--- src/rtl/fft_pkg.sv ---
// fft_pkg -- shared constants and types for the FFT control path.
//   NUMSTAGES_DEF : default number of radix-2 stages (log2 of transform size)
//   BFLY_LAT_DEF  : default butterfly pipeline latency in cycles
//   STAGE0..4     : stage-number constants on the 3-bit stage bus
//   seq_state_t   : stage_sequencer state encoding
package fft_pkg;

  localparam int NUMSTAGES_DEF = 5;
  localparam int BFLY_LAT_DEF  = 2;

  localparam logic [2:0] STAGE0 = 3'b000;
  localparam logic [2:0] STAGE1 = 3'b001;
  localparam logic [2:0] STAGE2 = 3'b010;
  localparam logic [2:0] STAGE3 = 3'b011;
  localparam logic [2:0] STAGE4 = 3'b100;

  typedef enum logic [1:0] {
    SEQ_IDLE  = 2'b00,
    SEQ_READ  = 2'b01,
    SEQ_DRAIN = 2'b10,
    SEQ_DONE  = 2'b11
  } seq_state_t;

  // True when stage is the final stage of a numstages-stage transform.
  function automatic logic is_last_stage(input logic [2:0] stage, input int numstages);
    return (stage == 3'(numstages - 1));
  endfunction

endpackage

--- src/rtl/ctrl_delay_line.sv ---
// ctrl_delay_line -- fixed-depth shift register for control words.
//   clk  : clock
//   clr  : synchronous clear of every tap (takes priority over en)
//   en   : shift enable; when low all taps hold
//   din  : word entering the line
//   dout : word that entered DEPTH enabled cycles earlier
module ctrl_delay_line #(
  parameter int DEPTH = 2,
  parameter int WIDTH = 8
) (
  input  logic             clk,
  input  logic             clr,
  input  logic             en,
  input  logic [WIDTH-1:0] din,
  output logic [WIDTH-1:0] dout
);

  logic [WIDTH-1:0] taps [DEPTH];

  // Shift the taps, or wipe them all so nothing stale survives a clear.
  always_ff @(posedge clk) begin
    if (clr) begin
      for (int i = 0; i < DEPTH; i++) begin
        taps[i] <= {WIDTH{1'b0}};
      end
    end else if (en) begin
      taps[0] <= din;
      for (int i = 1; i < DEPTH; i++) begin
        taps[i] <= taps[i-1];
      end
    end
  end

  assign dout = taps[DEPTH-1];

endmodule

--- src/rtl/stage_sequencer.sv ---
// stage_sequencer -- drives the read and write sides of an in-place
// radix-2 FFT. Each stage reads 2^(NUMSTAGES-2) bank addresses, then
// drains for BFLY_LAT cycles so that every write of the stage lands
// before the next stage begins reading.
//   clk, rst          : clock, synchronous active-high reset
//   start             : run one transform (only honoured in IDLE)
//   stall             : freeze the whole sequencer (STAGE_SEQ_STALL_EN only)
//   ready / busy      : IDLE / not IDLE
//   done              : one-cycle pulse at completion
//   counter, stage_num, rd_en        : read-side control
//   wr_counter, wr_stage, wr_en      : read-side control delayed BFLY_LAT
// Optional feature macro: STAGE_SEQ_STALL_EN adds the stall input.
module stage_sequencer
  import fft_pkg::*;
#(
  parameter int NUMSTAGES = NUMSTAGES_DEF,
  parameter int BFLY_LAT  = BFLY_LAT_DEF
) (
  input  logic                 clk,
  input  logic                 rst,
  input  logic                 start,
`ifdef STAGE_SEQ_STALL_EN
  input  logic                 stall,
`endif
  output logic                 ready,
  output logic                 busy,
  output logic                 done,
  output logic [NUMSTAGES-3:0] counter,
  output logic [2:0]           stage_num,
  output logic                 rd_en,
  output logic [NUMSTAGES-3:0] wr_counter,
  output logic [2:0]           wr_stage,
  output logic                 wr_en
);

  localparam int              CW         = NUMSTAGES - 2;
  localparam int              DW         = 1 + CW + 3;
  localparam logic [CW-1:0]   CNT_MAX    = {CW{1'b1}};
  localparam logic [CW-1:0]   CNT_ONE    = CW'(1'b1);
  localparam logic [2:0]      DRAIN_LAST = 3'(BFLY_LAT - 1);

  seq_state_t      state;
  seq_state_t      next_state;
  logic [2:0]      drain_cnt;
  logic            advance;

  logic            rd_en_q;
  logic            done_q;
  logic            ready_q;
  logic            busy_q;
  logic            rd_en_nxt;
  logic            done_nxt;
  logic            ready_nxt;

  logic [DW-1:0]   dl_in;
  logic [DW-1:0]   dl_out;
  logic            wr_en_raw;

`ifdef STAGE_SEQ_STALL_EN
  assign advance = ~stall;
`else
  assign advance = 1'b1;
`endif

  // State register; a stall holds the current state.
  always_ff @(posedge clk) begin
    if (rst) begin
      state <= SEQ_IDLE;
    end else if (advance) begin
      state <= next_state;
    end
  end

  // Next-state decode.
  always_comb begin
    next_state = state;
    case (state)
      SEQ_IDLE: begin
        if (start) begin
          next_state = SEQ_READ;
        end else begin
          next_state = SEQ_IDLE;
        end
      end
      SEQ_READ: begin
        if (counter == CNT_MAX) begin
          next_state = SEQ_DRAIN;
        end else begin
          next_state = SEQ_READ;
        end
      end
      SEQ_DRAIN: begin
        if (drain_cnt != DRAIN_LAST) begin
          next_state = SEQ_DRAIN;
        end else if (is_last_stage(stage_num, NUMSTAGES)) begin
          next_state = SEQ_DONE;
        end else begin
          next_state = SEQ_READ;
        end
      end
      SEQ_DONE: begin
        next_state = SEQ_IDLE;
      end
      default: begin
        next_state = SEQ_IDLE;
      end
    endcase
  end

  // Address counter, stage number and drain counter.
  always_ff @(posedge clk) begin
    if (rst) begin
      counter   <= {CW{1'b0}};
      stage_num <= STAGE0;
      drain_cnt <= 3'd0;
    end else if (advance) begin
      case (state)
        SEQ_IDLE: begin
          counter   <= {CW{1'b0}};
          stage_num <= STAGE0;
          drain_cnt <= 3'd0;
        end
        SEQ_READ: begin
          // Wraps to zero on the last read, ready for the next stage.
          counter   <= counter + CNT_ONE;
          drain_cnt <= 3'd0;
        end
        SEQ_DRAIN: begin
          if (drain_cnt == DRAIN_LAST) begin
            drain_cnt <= 3'd0;
            // The last stage keeps its number through DONE.
            if (!is_last_stage(stage_num, NUMSTAGES)) begin
              stage_num <= stage_num + 3'd1;
            end
          end else begin
            drain_cnt <= drain_cnt + 3'd1;
          end
        end
        SEQ_DONE: begin
          counter   <= {CW{1'b0}};
          stage_num <= STAGE0;
          drain_cnt <= 3'd0;
        end
        default: begin
          counter   <= {CW{1'b0}};
          stage_num <= STAGE0;
          drain_cnt <= 3'd0;
        end
      endcase
    end
  end

  // Output decode from the upcoming state, so the flops below line up with state.
  always_comb begin
    rd_en_nxt = 1'b0;
    done_nxt  = 1'b0;
    ready_nxt = 1'b0;
    case (next_state)
      SEQ_IDLE:  ready_nxt = 1'b1;
      SEQ_READ:  rd_en_nxt = 1'b1;
      SEQ_DRAIN: rd_en_nxt = 1'b0;
      SEQ_DONE:  done_nxt  = 1'b1;
      default:   ready_nxt = 1'b1;
    endcase
  end

  // Output flops.
  always_ff @(posedge clk) begin
    if (rst) begin
      rd_en_q <= 1'b0;
      done_q  <= 1'b0;
      ready_q <= 1'b1;
      busy_q  <= 1'b0;
    end else if (advance) begin
      rd_en_q <= rd_en_nxt;
      done_q  <= done_nxt;
      ready_q <= ready_nxt;
      busy_q  <= ~ready_nxt;
    end
  end

  // Write side: the read-side control word, delayed by the butterfly latency.
  assign dl_in = {rd_en_q, counter, stage_num};

  ctrl_delay_line #(
    .DEPTH (BFLY_LAT),
    .WIDTH (DW)
  ) u_wr_delay (
    .clk  (clk),
    .clr  (rst),
    .en   (advance),
    .din  (dl_in),
    .dout (dl_out)
  );

  assign wr_en_raw  = dl_out[DW-1];
  assign wr_counter = dl_out[DW-2:3];
  assign wr_stage   = dl_out[2:0];

  assign ready = ready_q;
  assign busy  = busy_q;
  assign done  = done_q;

`ifdef STAGE_SEQ_STALL_EN
  // No bank access may happen while the pipeline is frozen.
  assign rd_en = rd_en_q & ~stall;
  assign wr_en = wr_en_raw & ~stall;
`else
  assign rd_en = rd_en_q;
  assign wr_en = wr_en_raw;
`endif

endmodule

--- config.mk ---
export PLATFORM = ihp-sg13g2
export DESIGN_NAME = stage_sequencer
export DESIGN_NICKNAME = d
export VERILOG_FILES = /design/src/rtl/fft_pkg.sv /design/src/rtl/ctrl_delay_line.sv /design/src/rtl/stage_sequencer.sv
export SDC_FILE = /design/constraint.sdc
export NUM_CORES = 1
export LEC_CHECK = 0
export ABC_AREA = 1
export ABC_CLOCK_PERIOD_IN_PS = 1250
export BUFFER_PORTS_ARGS = -buffer_cell sg13g2_buf_2
export CORE_MARGIN = 20
export CORE_UTILIZATION = 50
export CTS_CLUSTER_SIZE = 8
export DETAILED_ROUTE_END_ITERATION = 10
export PLACE_DENSITY = 0.71
export SYNTH_ARGS = -nofsm -noshare
export SYNTH_HDL_FRONTEND = slang
export SYNTH_SLANG_ARGS = --single-unit
--- constraint.sdc ---
create_clock -name clk -period 1.25 [get_ports clk]
set_clock_uncertainty 0.2 [all_clocks]
set_input_delay 0.375 -clock clk [delete_from_list [all_inputs] [get_ports clk]]
set_output_delay 0.375 -clock clk [all_outputs]
set_load 0.1 [all_outputs]
Yosys cells after proc, flatten, opt, wreduce, memory -nomap -nowiden
Memories as Yosys holds them, arrays and structs flattened.
Cells that the tools add are included.
Widths: inputs -> output; s select.
{"block": "op_classes", "addsub": 3, "eq_ne": 11, "muxes": 19, "n_bitwise": 3, "reduce_logical": 7}
{"cell": "$pmux 3 s2", "count": 3}
{"cell": "$mux 7", "count": 2}
{"cell": "$add 3x1->3 const B", "count": 3}
{"cell": "$mux 3", "count": 3}
{"cell": "$pmux 2 s4", "count": 1}
{"cell": "$mux 1", "count": 7}
{"cell": "$eq 2x2->1 const B", "count": 3}
{"cell": "$eq 3x3->1 const B", "count": 2}
{"cell": "$mux 2", "count": 3}
{"cell": "$eq 2x1->1 const B", "count": 2}
{"cell": "$logic_not 2->1", "count": 2}
{"cell": "$ne 2x2->1 const B", "count": 2}
{"cell": "$reduce_bool 2->1", "count": 2}
{"cell": "$eq 3x1->1 const B", "count": 1}
{"cell": "$ne 3x1->1 const B", "count": 1}
{"cell": "$reduce_and 3->1", "count": 1}
{"cell": "$reduce_or 3->1", "count": 1}
{"cell": "$or 1x1->1", "count": 2}
{"cell": "$reduce_or 2->1", "count": 1}
{"cell": "$not 1->1", "count": 1}
{"block": "totals", "ff_bits": 15, "ram_bits": 14, "in_bits": 3, "out_inout_bits": 17, "word_cells": 52, "mem_count": 1}
{"name": "u_wr_delay.taps", "words": 2, "width": 7, "read_ports": 2, "rd_clocked_by_memory_dff": 0, "write_ports": 2, "line": "ctrl_delay_line.sv:18", "rtl": "logic [WIDTH-1:0] taps [DEPTH];"}

Depth between registers and ports, before layout
Gate-level depths: netlist (run 1).
{"block": "depth", "word_depth": 7, "mapped_depth": 8, "depth_no_buf": 8}

Hierarchy
Synthesis (run 1) repeated with hierarchy kept, for this count alone.
{"block": "unflattened", "hier_cells": 148, "area_unflattened_um2": 2500.2}
{"mod": "stage_sequencer", "n_inst": 1, "cells_per_inst": 79, "area_per_inst_um2": 1293.7, "seq_area_each_um2": 734.8}
{"mod": "ctrl_delay_line", "n_inst": 1, "cells_per_inst": 69, "area_per_inst_um2": 1206.6, "seq_area_each_um2": 685.8}

Worst setup path after synthesis (run 1)
Ideal clock, no wire load.
{"block": "synth_path", "path_kind": "reg-to-reg", "startpoint": "reg counter[0]", "endpoint": "reg state[1]", "setup_time_ps": 116, "t_arrival_ps": 988, "t_required_ps": 934, "path_slack_ps": -54, "stages_incl_launch_ff": 5, "n_path_buf": 0, "synth_period_minus_slack_ps": 1304, "cell_sequence": "dfrbpq_1 -> nand3_1 -> o21ai_1 -> nand2_2 -> inv_1"}
{"block": "synth_between", "elab_chain_len": 3}
{"element": "from (decl)", "line": "stage_sequencer.sv:28", "rtl": "output logic [NUMSTAGES-3:0] counter,"}
{"element": "from (signal assigned)", "line": "stage_sequencer.sv:113", "rtl": "counter <= {CW{1'b0}};"}
{"element": "from (signal assigned)", "line": "stage_sequencer.sv:119", "rtl": "counter <= {CW{1'b0}};"}
{"element": "from (signal assigned)", "line": "stage_sequencer.sv:125", "rtl": "counter <= counter + CNT_ONE;"}
{"element": "$eq 3x3->1", "line": "stage_sequencer.sv:86", "rtl": "if (counter == CNT_MAX) begin"}
{"element": "$mux 2", "line": "stage_sequencer.sv:86"}
{"element": "$pmux 2 s4", "line": "stage_sequencer.sv:77", "rtl": "case (state)"}
{"element": "to (signal assigned)", "line": "stage_sequencer.sv:70", "rtl": "state <= next_state;"}
{"element": "to (decl)", "line": "stage_sequencer.sv:42", "rtl": "seq_state_t state;"}
No other way between the ends.
A chain may end at the register's enable or synchronous reset.

Worst setup path in the final report (run 1)
{"block": "layout_path", "startpoint": "reg counter[0]", "endpoint": "out counter[0]"}
No word-level cell between the ends.

==> results of run 1 <==
## worst reg2reg max path, stage by stage (launching register included)
cell and delay, ns:
dfrbpq_1 0.25, inv_4 0.04, nor3_2 0.13, nand2_2 0.10, nor2_1 0.10, nand3_1 0.09
nand2_1 0.06
## report_power, final
| group | internal, uW | total (uW) | switching, uW |
|---|---|---|---|
| clock network | 166 | 378 | 213 |
| logic | 25.1 | 100 | 75.1 |
| registers | 1270 | 1270 | 6.25 |
## cells by family after synthesis
logic type / Yosys count / synth area share
other cells: 1 / 0.00327
simple gates: 57 / 0.228
xor+xnor: 2 / 0.0131
buf+inv: 24 / 0.0752
flops: 29 / 0.640
compound gates: 9 / 0.0400
## metal layers
metal   up-vias  wire [um]
Metal2      322       1850
Metal3       10       1280
Metal1      468          -
Metal4        0         25
Metal5        -          0
## area by class of cell
cell class | instances | share of cell area
clock inverter | 3 | 0.00594
clock buffer | 11 | 0.0350
multi-input combinational | 68 | 0.227
inverter | 16 | 0.0370
sequential | 29 | 0.520
tie | 29 | 0.0766
timing repair buffer | 21 | 0.0984
## flip-flops by register name, indices dropped and copies added, names as in the netlist
| register | cells |
|---|---|
| u_wr_delay.taps | 14 |
| busy | 1 |
| done | 1 |
| ready | 1 |
| drain_cnt | 3 |
| rd_en | 1 |
| counter | 3 |
| stage_num | 3 |
| state | 2 |
## cells in the mapped netlist, types with 2 or more instances
cell / count / area [um2]
a21oi_1: 2 / 18.1
buf_1: 7 / 50.8
dfrbpq_1: 29 / 1420
inv_1: 12 / 65.3
inv_2: 2 / 14.5
inv_4: 2 / 21.8
nand2_1: 18 / 131
nand2_2: 10 / 109
nand3_1: 4 / 36.3
nor2_1: 8 / 58.1
nor2_2: 2 / 21.8
nor2b_1: 11 / 99.8
nor3_1: 2 / 18.1
nor3_2: 2 / 32.7
o21ai_1: 5 / 45.4
## final timing paths
kind | to | startpoint | slack (ns)
worst max-delay path | counter[0] | counter[0] | 0.05
worst min-delay path | u_wr_delay.taps[0][13] | u_wr_delay.taps[0][6] | 0.06
worst max register to register | stage_num[0] | drain_cnt[0] | 0.16
worst min register to register | u_wr_delay.taps[0][13] | u_wr_delay.taps[0][6] | 0.06
## stage by stage
stage               setup slack (ns)  hold WS [ns]  cell area, um2   util  total power [uW]
floorplan                     0.0360        0.0464            2430      -              1370
global placement               0.118        0.0477            2550  0.637              1390
detailed placement            0.0922        0.0492            2550  0.637              1390
CTS                          0.00295        0.0632            2690  0.671              1770
global route                 0.00184        0.0759            2750  0.686              1820
finish                        0.0458        0.0617            2750  0.686              1750
## repair_timing
| item | CTS | global route |
|---|---|---|
| setup buffers | 0 | 0 |
| setup endpoints to repair | 4 | 9 |
| pin swaps | 0 | 0 |
| resized for setup | 4 | 9 |
==> flow_summary.yaml, run 1 <==
global_route:
  grt_start_max_net_pins: 9
  grt_use_metal3: 0.0652
  use_metal2: 0.123
  grt_util_metal4: 0
  grt_usage: 0.0451
  grt_overflow: 0
  grt_pass1_vias: 846
  top_usage_layer: "Metal2"
  grt_antenna_before_repair: 0
  grt_pass1_wl_mm: 5.10
critical_path:
  arrival_ns: 0.63
  criticalPathCategory: "register to primary output"
  r2r_cells: 6
  critPathLaunchType: "register"
  crit_path_end_kind: "primary output"
  crit_slowest_cell: "dfrbpq_2"
  crit_family: "flip-flops"
  crit_chain: "buf_4"
  crit_buf_inv: 1
  slowest_delay_ns: 0.22
  cp.required_ns: 0.68
  path_depth: 1
  critPathMaxFanout: 6
logic_synthesis:
  synth_cells: 122
  ys_seq_area_frac: 0.640
  synth.yosys.warnings: 1
  syn_area_um2: 2220
  ys_types: 21
  synth-seq-cells: 29
  syn_area_per_cell_um2: 18.2
  ys.flop_type: "dfrbpq_1"
sta:
  drv_fanout: 0
  hold_viol_final: 0
  slew_headroom: 0.914
  fin_crit_ns: 1.20
  finalSetupViolations: 0
  finalCritPeriodShare: 0.963
  final_max_slew_viol_count: 0
  fmax_mhz: 830
  rsz0062_at_grt: "no"
  tns_ns: 0
  worst_pin_slew_ns: 0.216
power_and_ir_drop:
  p_per_area_nw_per_um2: 638
  ir_drop_uv: 3980
  leakage_uw: 0.0905
die:
  core_um2: 4010
  io_pins: 20
  dieArea_um2: 11400
  die_w_um: 107
  rows: 16
  tap_cells: 0
  start_util: 0.554
  fp.dieH_um: 107
detailed_routing:
  drt-total-wl_mm: 3.16
  dr.pass1.iters: 4
  drt-wirelength-per-cell_um: 17.9
  vias_per_cell: 4.52
  first_iter_violations: 39
  antenna_left: 0
  num_vias: 800
  drc_errors: 0
clock_tree:
  htreeDepth: 3
  cts_sinks: 29
  cts_inserted_buffers: 9
  holdBufCountCts: 0
  cts_buffer_depth: 2
  clk_latency_ns: 0.24
  tritoncts: "done"
  cts_root_buf: "buf_2"
  path_clk_slew_ns: 0.05
layout:
  multiInputGateArea_um2: 624
  seq_area_um2: 1430
  area_growth_pct: 23.8
  fin_cells: 177
  fillers: 210
  final_layout_size_suffix_gt1_frac: 0.288
  final_cell_mix: "tiehi (29), dfrbpq_1 (25), buf_2 (19)"
  num_antenna_cells: 0
  nNetsFinal: 177
  final_common_cell: "tiehi"
placed_design:
  dp_cells: 163
  place.detailed.hpwl_mm: 2.43
  routabilityCongestion: 0.484
  port_buffers: 19
min_path:
  holdPathStages: 1
  hp-class: "register to register"
job:
  max_cap_viol_count: 0
run_status:
  outcome: "complete, no violations"
No activity file was read; power rests on OpenSTA's default activity.
==> run 2: changes to the inputs <==
--- a/config.mk
+++ b/config.mk
@@ -10,8 +10,10 @@
 export BUFFER_PORTS_ARGS = -buffer_cell sg13g2_buf_2
 export CORE_MARGIN = 20
 export CORE_UTILIZATION = 50
+export CTS_BUF_LIST = sg13g2_buf_8
 export CTS_CLUSTER_SIZE = 8
 export DETAILED_ROUTE_END_ITERATION = 10
+export HOLD_SLACK_MARGIN = 0.12
 export PLACE_DENSITY = 0.71
 export SYNTH_ARGS = -nofsm -noshare
 export SYNTH_HDL_FRONTEND = slang
==> run 2 against run 1 <==
Against the previous run:
- cell count is 5.1% higher
- sequential share of layout area is 3.4 points lower
- setup slack better by 0.020 ns
- non-clock buffer count is 9 higher
- clock power is 110% higher
- register-to-register slack hardly changed
- power is 25% higher
- sequential cell count stayed put
- maximum frequency is 1.7% higher
==> flow_summary.yaml, run 2 (synthesis gave the netlist of run 1 again) <==
detailed_routing:
  drc_errors: 0
  vias_per_cell: 4.54
  wl_metal4_um: 57
  wl_metal3_mm: 1.29
  dr.pass1.iters: 4
  antenna_left: 0
  drt-total-wl_mm: 3.40
  routedLengthmetal2_mm: 2.05
  num_vias: 844
  first_iter_violations: 36
  drt-wirelength-per-cell_um: 18.3
critical_path:
  reg2reg_slack_ns: 0.17
  criticalPathCategory: "register to primary output"
  timing.rr.start: "counter[2]"
  critPathLaunchType: "register"
  slowest_delay_ns: 0.24
  crit_path_end_kind: "primary output"
  crit_slowest_cell: "buf_2"
  crit_family: "buffers and inverters"
  cp.required_ns: 0.68
  path_depth: 1
  critPathMaxFanout: 4
  arrival_ns: 0.61
  r2r_cells: 3
  cp-startpoint: "stage_num[1]"
  worstReg2RegEnd: "counter[2]"
  crit_buf_inv: 1
  crit_chain: "buf_2"
placed_design:
  place.detailed.hpwl_mm: 2.43
  routabilityCongestion: 0.484
  port_buffers: 19
  dp_cells: 163
layout:
  fin_cells: 186
  final_layout_size_suffix_gt1_frac: 0.274
  post-route-util: 0.734
  final_cell_mix: "tiehi (29), dfrbpq_1 (25), buf_2 (20)"
  largest_reg_flops: 14
  area_growth_pct: 32.5
  nNetsFinal: 186
  final_common_cell: "tiehi"
  num_antenna_cells: 0
  top_register: "u_wr_delay.taps"
die:
  tap_cells: 0
  rows: 16
  io_pins: 20
  fp.dieH_um: 107
  dieArea_um2: 11400
  start_util: 0.554
  die_w_um: 107
  core_um2: 4010
sta:
  hold_ws_ns: 0.119
  finalCritPeriodShare: 0.948
  hold_viol_final: 0
  drv_fanout: 0
  tns_ns: 0
  worst_pin_slew_ns: 0.226
  fin_crit_ns: 1.18
  slew_headroom: 0.910
  rsz0062_at_grt: "no"
  final_max_slew_viol_count: 0
  fmax_mhz: 844
  finalSetupViolations: 0
clock_tree:
  clk_latency_ns: 0.17
  htreeDepth: 3
  tritoncts: "done"
  cts-resized-gates: 0
  cts_root_buf: "buf_8"
  cts_inserted_buffers: 9
  cts_sinks: 29
  cts_buffer_depth: 2
  cts_setup_buffers: 0
  path_clk_slew_ns: 0.02
min_path:
  hp-start: "counter[0]"
  holdPathStages: 1
  whs_endpoint: "counter[0]"
  hp-class: "register to register"
power_and_ir_drop:
  p_per_area_nw_per_um2: 746
  swShare: 0.160
  ir_drop_uv: 7070
  leakage_uw: 0.0858
  clkPwrFrac: 0.368
  p_int_uw: 1840
  combPwrFrac: 0.047
  power.share.sequential: 0.585
  p_sw_uw: 351
global_route:
  grt_pass1_wl_mm: 5.53
  grt_antenna_before_repair: 0
  grt_pass1_vias: 887
  grt_usage: 0.0488
  grt_start_max_net_pins: 9
  grt_overflow: 0
run_status:
  outcome: "complete, no violations"
job:
  max_cap_viol_count: 0
## run 2: worst max-delay path by stage
stage,endpoint
3_3_place_gp,done
2_1_floorplan,busy
4_1_cts,stage_num[1]
5_1_grt,stage_num[1]
6_report,stage_num[1]
3_5_place_dp,drain_cnt[1]
## run 2: per-stage QoR
stage          total power [uW]  instance area (um2)  setup slack (ns)
2_1_floorplan              1370                 2430            0.0360
3_3_place_gp               1390                 2550             0.118
3_5_place_dp               1390                 2550            0.0922
4_1_cts                    2210                 2940            0.0498
5_1_grt                    2270                 2940            0.0275
6_report                   2190                 2940            0.0655
## run 2: area by class of cell
cell class / instances / area [um2]
multi-input combinational: 68 / 624
timing repair buffer: 30 / 336
inverter: 16 / 102
fill: 184 / 1070
sequential: 29 / 1430
tie: 29 / 210
clock buffer: 9 / 212
clock inverter: 5 / 27.2
## run 2: timing repair
| action | CTS | global route |
|---|---|---|
| endpoints found under the hold margin | 9 | 0 |
| hold buffers | 9 | 0 |
| endpoints found under the setup margin | 0 | 0 |
## run 2: power groups by stage
stage | combinational, uW | clock (uW) | sequential [uW]
floorplan | 40.9 | 0 | 1330
global placement | 94.2 | 0 | 1290
detailed placement | 95.2 | 0 | 1290
CTS | 102 | 823 | 1280
global route | 112 | 872 | 1280
finish | 104 | 808 | 1280
## run 2: layer usage
layer / global-route usage / up-vias / part of all wire
Metal1: - / 488 / -
Metal3: 0.0688 / 14 / 0.38
Metal2: 0.135 / 342 / 0.60
Metal5: 0 / - / 0
Metal4: 0 / 0 / 0.017
==> run 3: changes to the inputs <==
--- a/config.mk
+++ b/config.mk
@@ -7,7 +7,7 @@
 export LEC_CHECK = 0
 export ABC_AREA = 1
 export ABC_CLOCK_PERIOD_IN_PS = 1250
-export BUFFER_PORTS_ARGS = -buffer_cell sg13g2_buf_2
+export BUFFER_PORTS_ARGS = -buffer_cell sg13g2_buf_1
 export CORE_MARGIN = 20
 export CORE_UTILIZATION = 50
 export CTS_BUF_LIST = sg13g2_buf_8
==> run 3 against run 2 <==
Against the previous run:
- core utilization rose by 2.9 points
- setup slack better by 0.042 ns
- largest cell class unchanged
- wire length down 5.1%
- largest power group unchanged
- die area is the same
==> flow_summary.yaml, run 3 (synthesis gave the netlist of run 1 again) <==
run_status:
  outcome: "complete, no violations"
placed_design:
  routabilityCongestion: 0.483
  port_buffers: 19
  place.detailed.hpwl_mm: 2.32
clock_tree:
  clk_latency_ns: 0.17
  cts_inserted_buffers: 9
  path_clk_slew_ns: 0.02
  cts_setup_buffers: 0
  cts_root_buf: "buf_8"
  cts_sinks: 29
  htreeDepth: 3
  tritoncts: "done"
  cts_buffer_depth: 2
sta:
  slew_headroom: 0.926
  finalCritPeriodShare: 0.914
  tns_ns: 0
  fmax_mhz: 875
  drv_fanout: 0
  finalSetupViolations: 0
  rsz0062_at_grt: "no"
  hold_viol_final: 0
  fin_crit_ns: 1.14
  hold_ws_ns: 0.123
  final_max_slew_viol_count: 0
  worst_pin_slew_ns: 0.185
global_route:
  grt_pass1_vias: 869
  grt_antenna_before_repair: 0
  use_metal2: 0.129
  top_usage_layer: "Metal2"
  grt_pass1_wl_mm: 5.29
  grt_usage: 0.0459
  grt_overflow: 0
  grt_start_max_net_pins: 9
  grt_util_metal4: 0.00131
  grt_use_metal3: 0.0623
power_and_ir_drop:
  p_int_uw: 1850
  power.share.sequential: 0.580
  combPwrFrac: 0.049
  p_per_area_nw_per_um2: 724
  leakage_uw: 0.0817
  ir_drop_uv: 4740
  swShare: 0.164
  p_sw_uw: 363
  clkPwrFrac: 0.371
min_path:
  hp-class: "register to register"
layout:
  post-route-util: 0.763
  final_common_cell: "tiehi"
  nNetsFinal: 188
  num_antenna_cells: 0
  largest_reg_flops: 14
  final_layout_size_suffix_gt1_frac: 0.259
  area_growth_pct: 37.8
  fillers: 171
  final_cell_mix: "tiehi (29), dfrbpq_1 (25), nand2_1 (18), inv_1 (18), buf_4 (17)"
  top_register: "u_wr_delay.taps"
critical_path:
  crit_path_end_kind: "primary output"
  critPathLaunchType: "register"
  arrival_ns: 0.57
  slowest_delay_ns: 0.21
  criticalPathCategory: "register to primary output"
  cp.required_ns: 0.68
  critPathMaxFanout: 4
  crit_slowest_cell: "dfrbpq_1"
  crit_chain: "buf_4"
  crit_buf_inv: 1
  crit_family: "flip-flops"
die:
  core_um2: 4010
  tap_cells: 0
  die_w_um: 107
  start_util: 0.554
  io_pins: 20
  fp.dieH_um: 107
  dieArea_um2: 11400
  rows: 16
detailed_routing:
  dr.pass1.iters: 4
  vias_per_cell: 4.54
  first_iter_violations: 41
  num_vias: 859
  drt-total-wl_mm: 3.23
  antenna_left: 0
  drt-wirelength-per-cell_um: 17.1
  drc_errors: 0
job:
  max_cap_viol_count: 0
==> run 3: cell count changes in the layout (fill, tap and decap cells not counted) <==
cell,previous run,this run
buf_1,1,4
inv_1,17,18
dlygate4sd3_1,9,10
buf_2,20,1
buf_4,0,17
==> run 3: final cells by class <==
type / instances / area, um2 / area share
clock inverters: 6 / 32.7 / 0.0107
clock buffers: 9 / 212 / 0.0694
multi-input cells: 68 / 624 / 0.204
flip-flops and latches: 29 / 1430 / 0.467
repair buffers: 32 / 448 / 0.147
inverters: 16 / 102 / 0.0332
tie cells: 29 / 210 / 0.0688
==> run 3: repair_timing <==
item | CTS | global route
resized for setup | 0 | 0
hold buffers | 10 | 0
hold endpoints to repair | 10 | 0
==> run 3: per-stage QoR <==
step | power, uW | setup slack, ns | area, um2 | std cells
2_1_floorplan | 1370 | 0.0360 | 2430 | 150
3_3_place_gp | 1390 | 0.122 | 2650 | 164
3_5_place_dp | 1390 | 0.0947 | 2650 | 164
4_1_cts | 2220 | 0.100 | 3060 | 189
5_1_grt | 2280 | 0.0709 | 3060 | 189
6_report | 2210 | 0.107 | 3060 | 189
==> run 3: worst paths after layout <==
| kind | startpoint | endpoint | slack (ns) | cells past startpoint |
|---|---|---|---|---|
| max | stage_num[1] | stage_num[1] | 0.11 | 1 |
| min | counter[0] | counter[0] | 0.12 | 1 |
| max reg2reg | counter[2] | counter[2] | 0.18 | 3 |
| min reg2reg | counter[0] | counter[0] | 0.12 | 1 |
==> run 3: power groups by stage <==
stage	sequential [uW]	clock [uW]	combinational [uW]
finish	1280	821	109
global placement	1290	0	99.7
CTS	1280	826	108
global route	1280	878	117
detailed placement	1290	0	101
floorplan	1330	0	40.9
==> run 3: metal layers <==
metal	up-vias	wire, um
Metal1	499	-
Metal2	350	1940
Metal3	10	1260
Metal4	0	30
Metal5	-	0
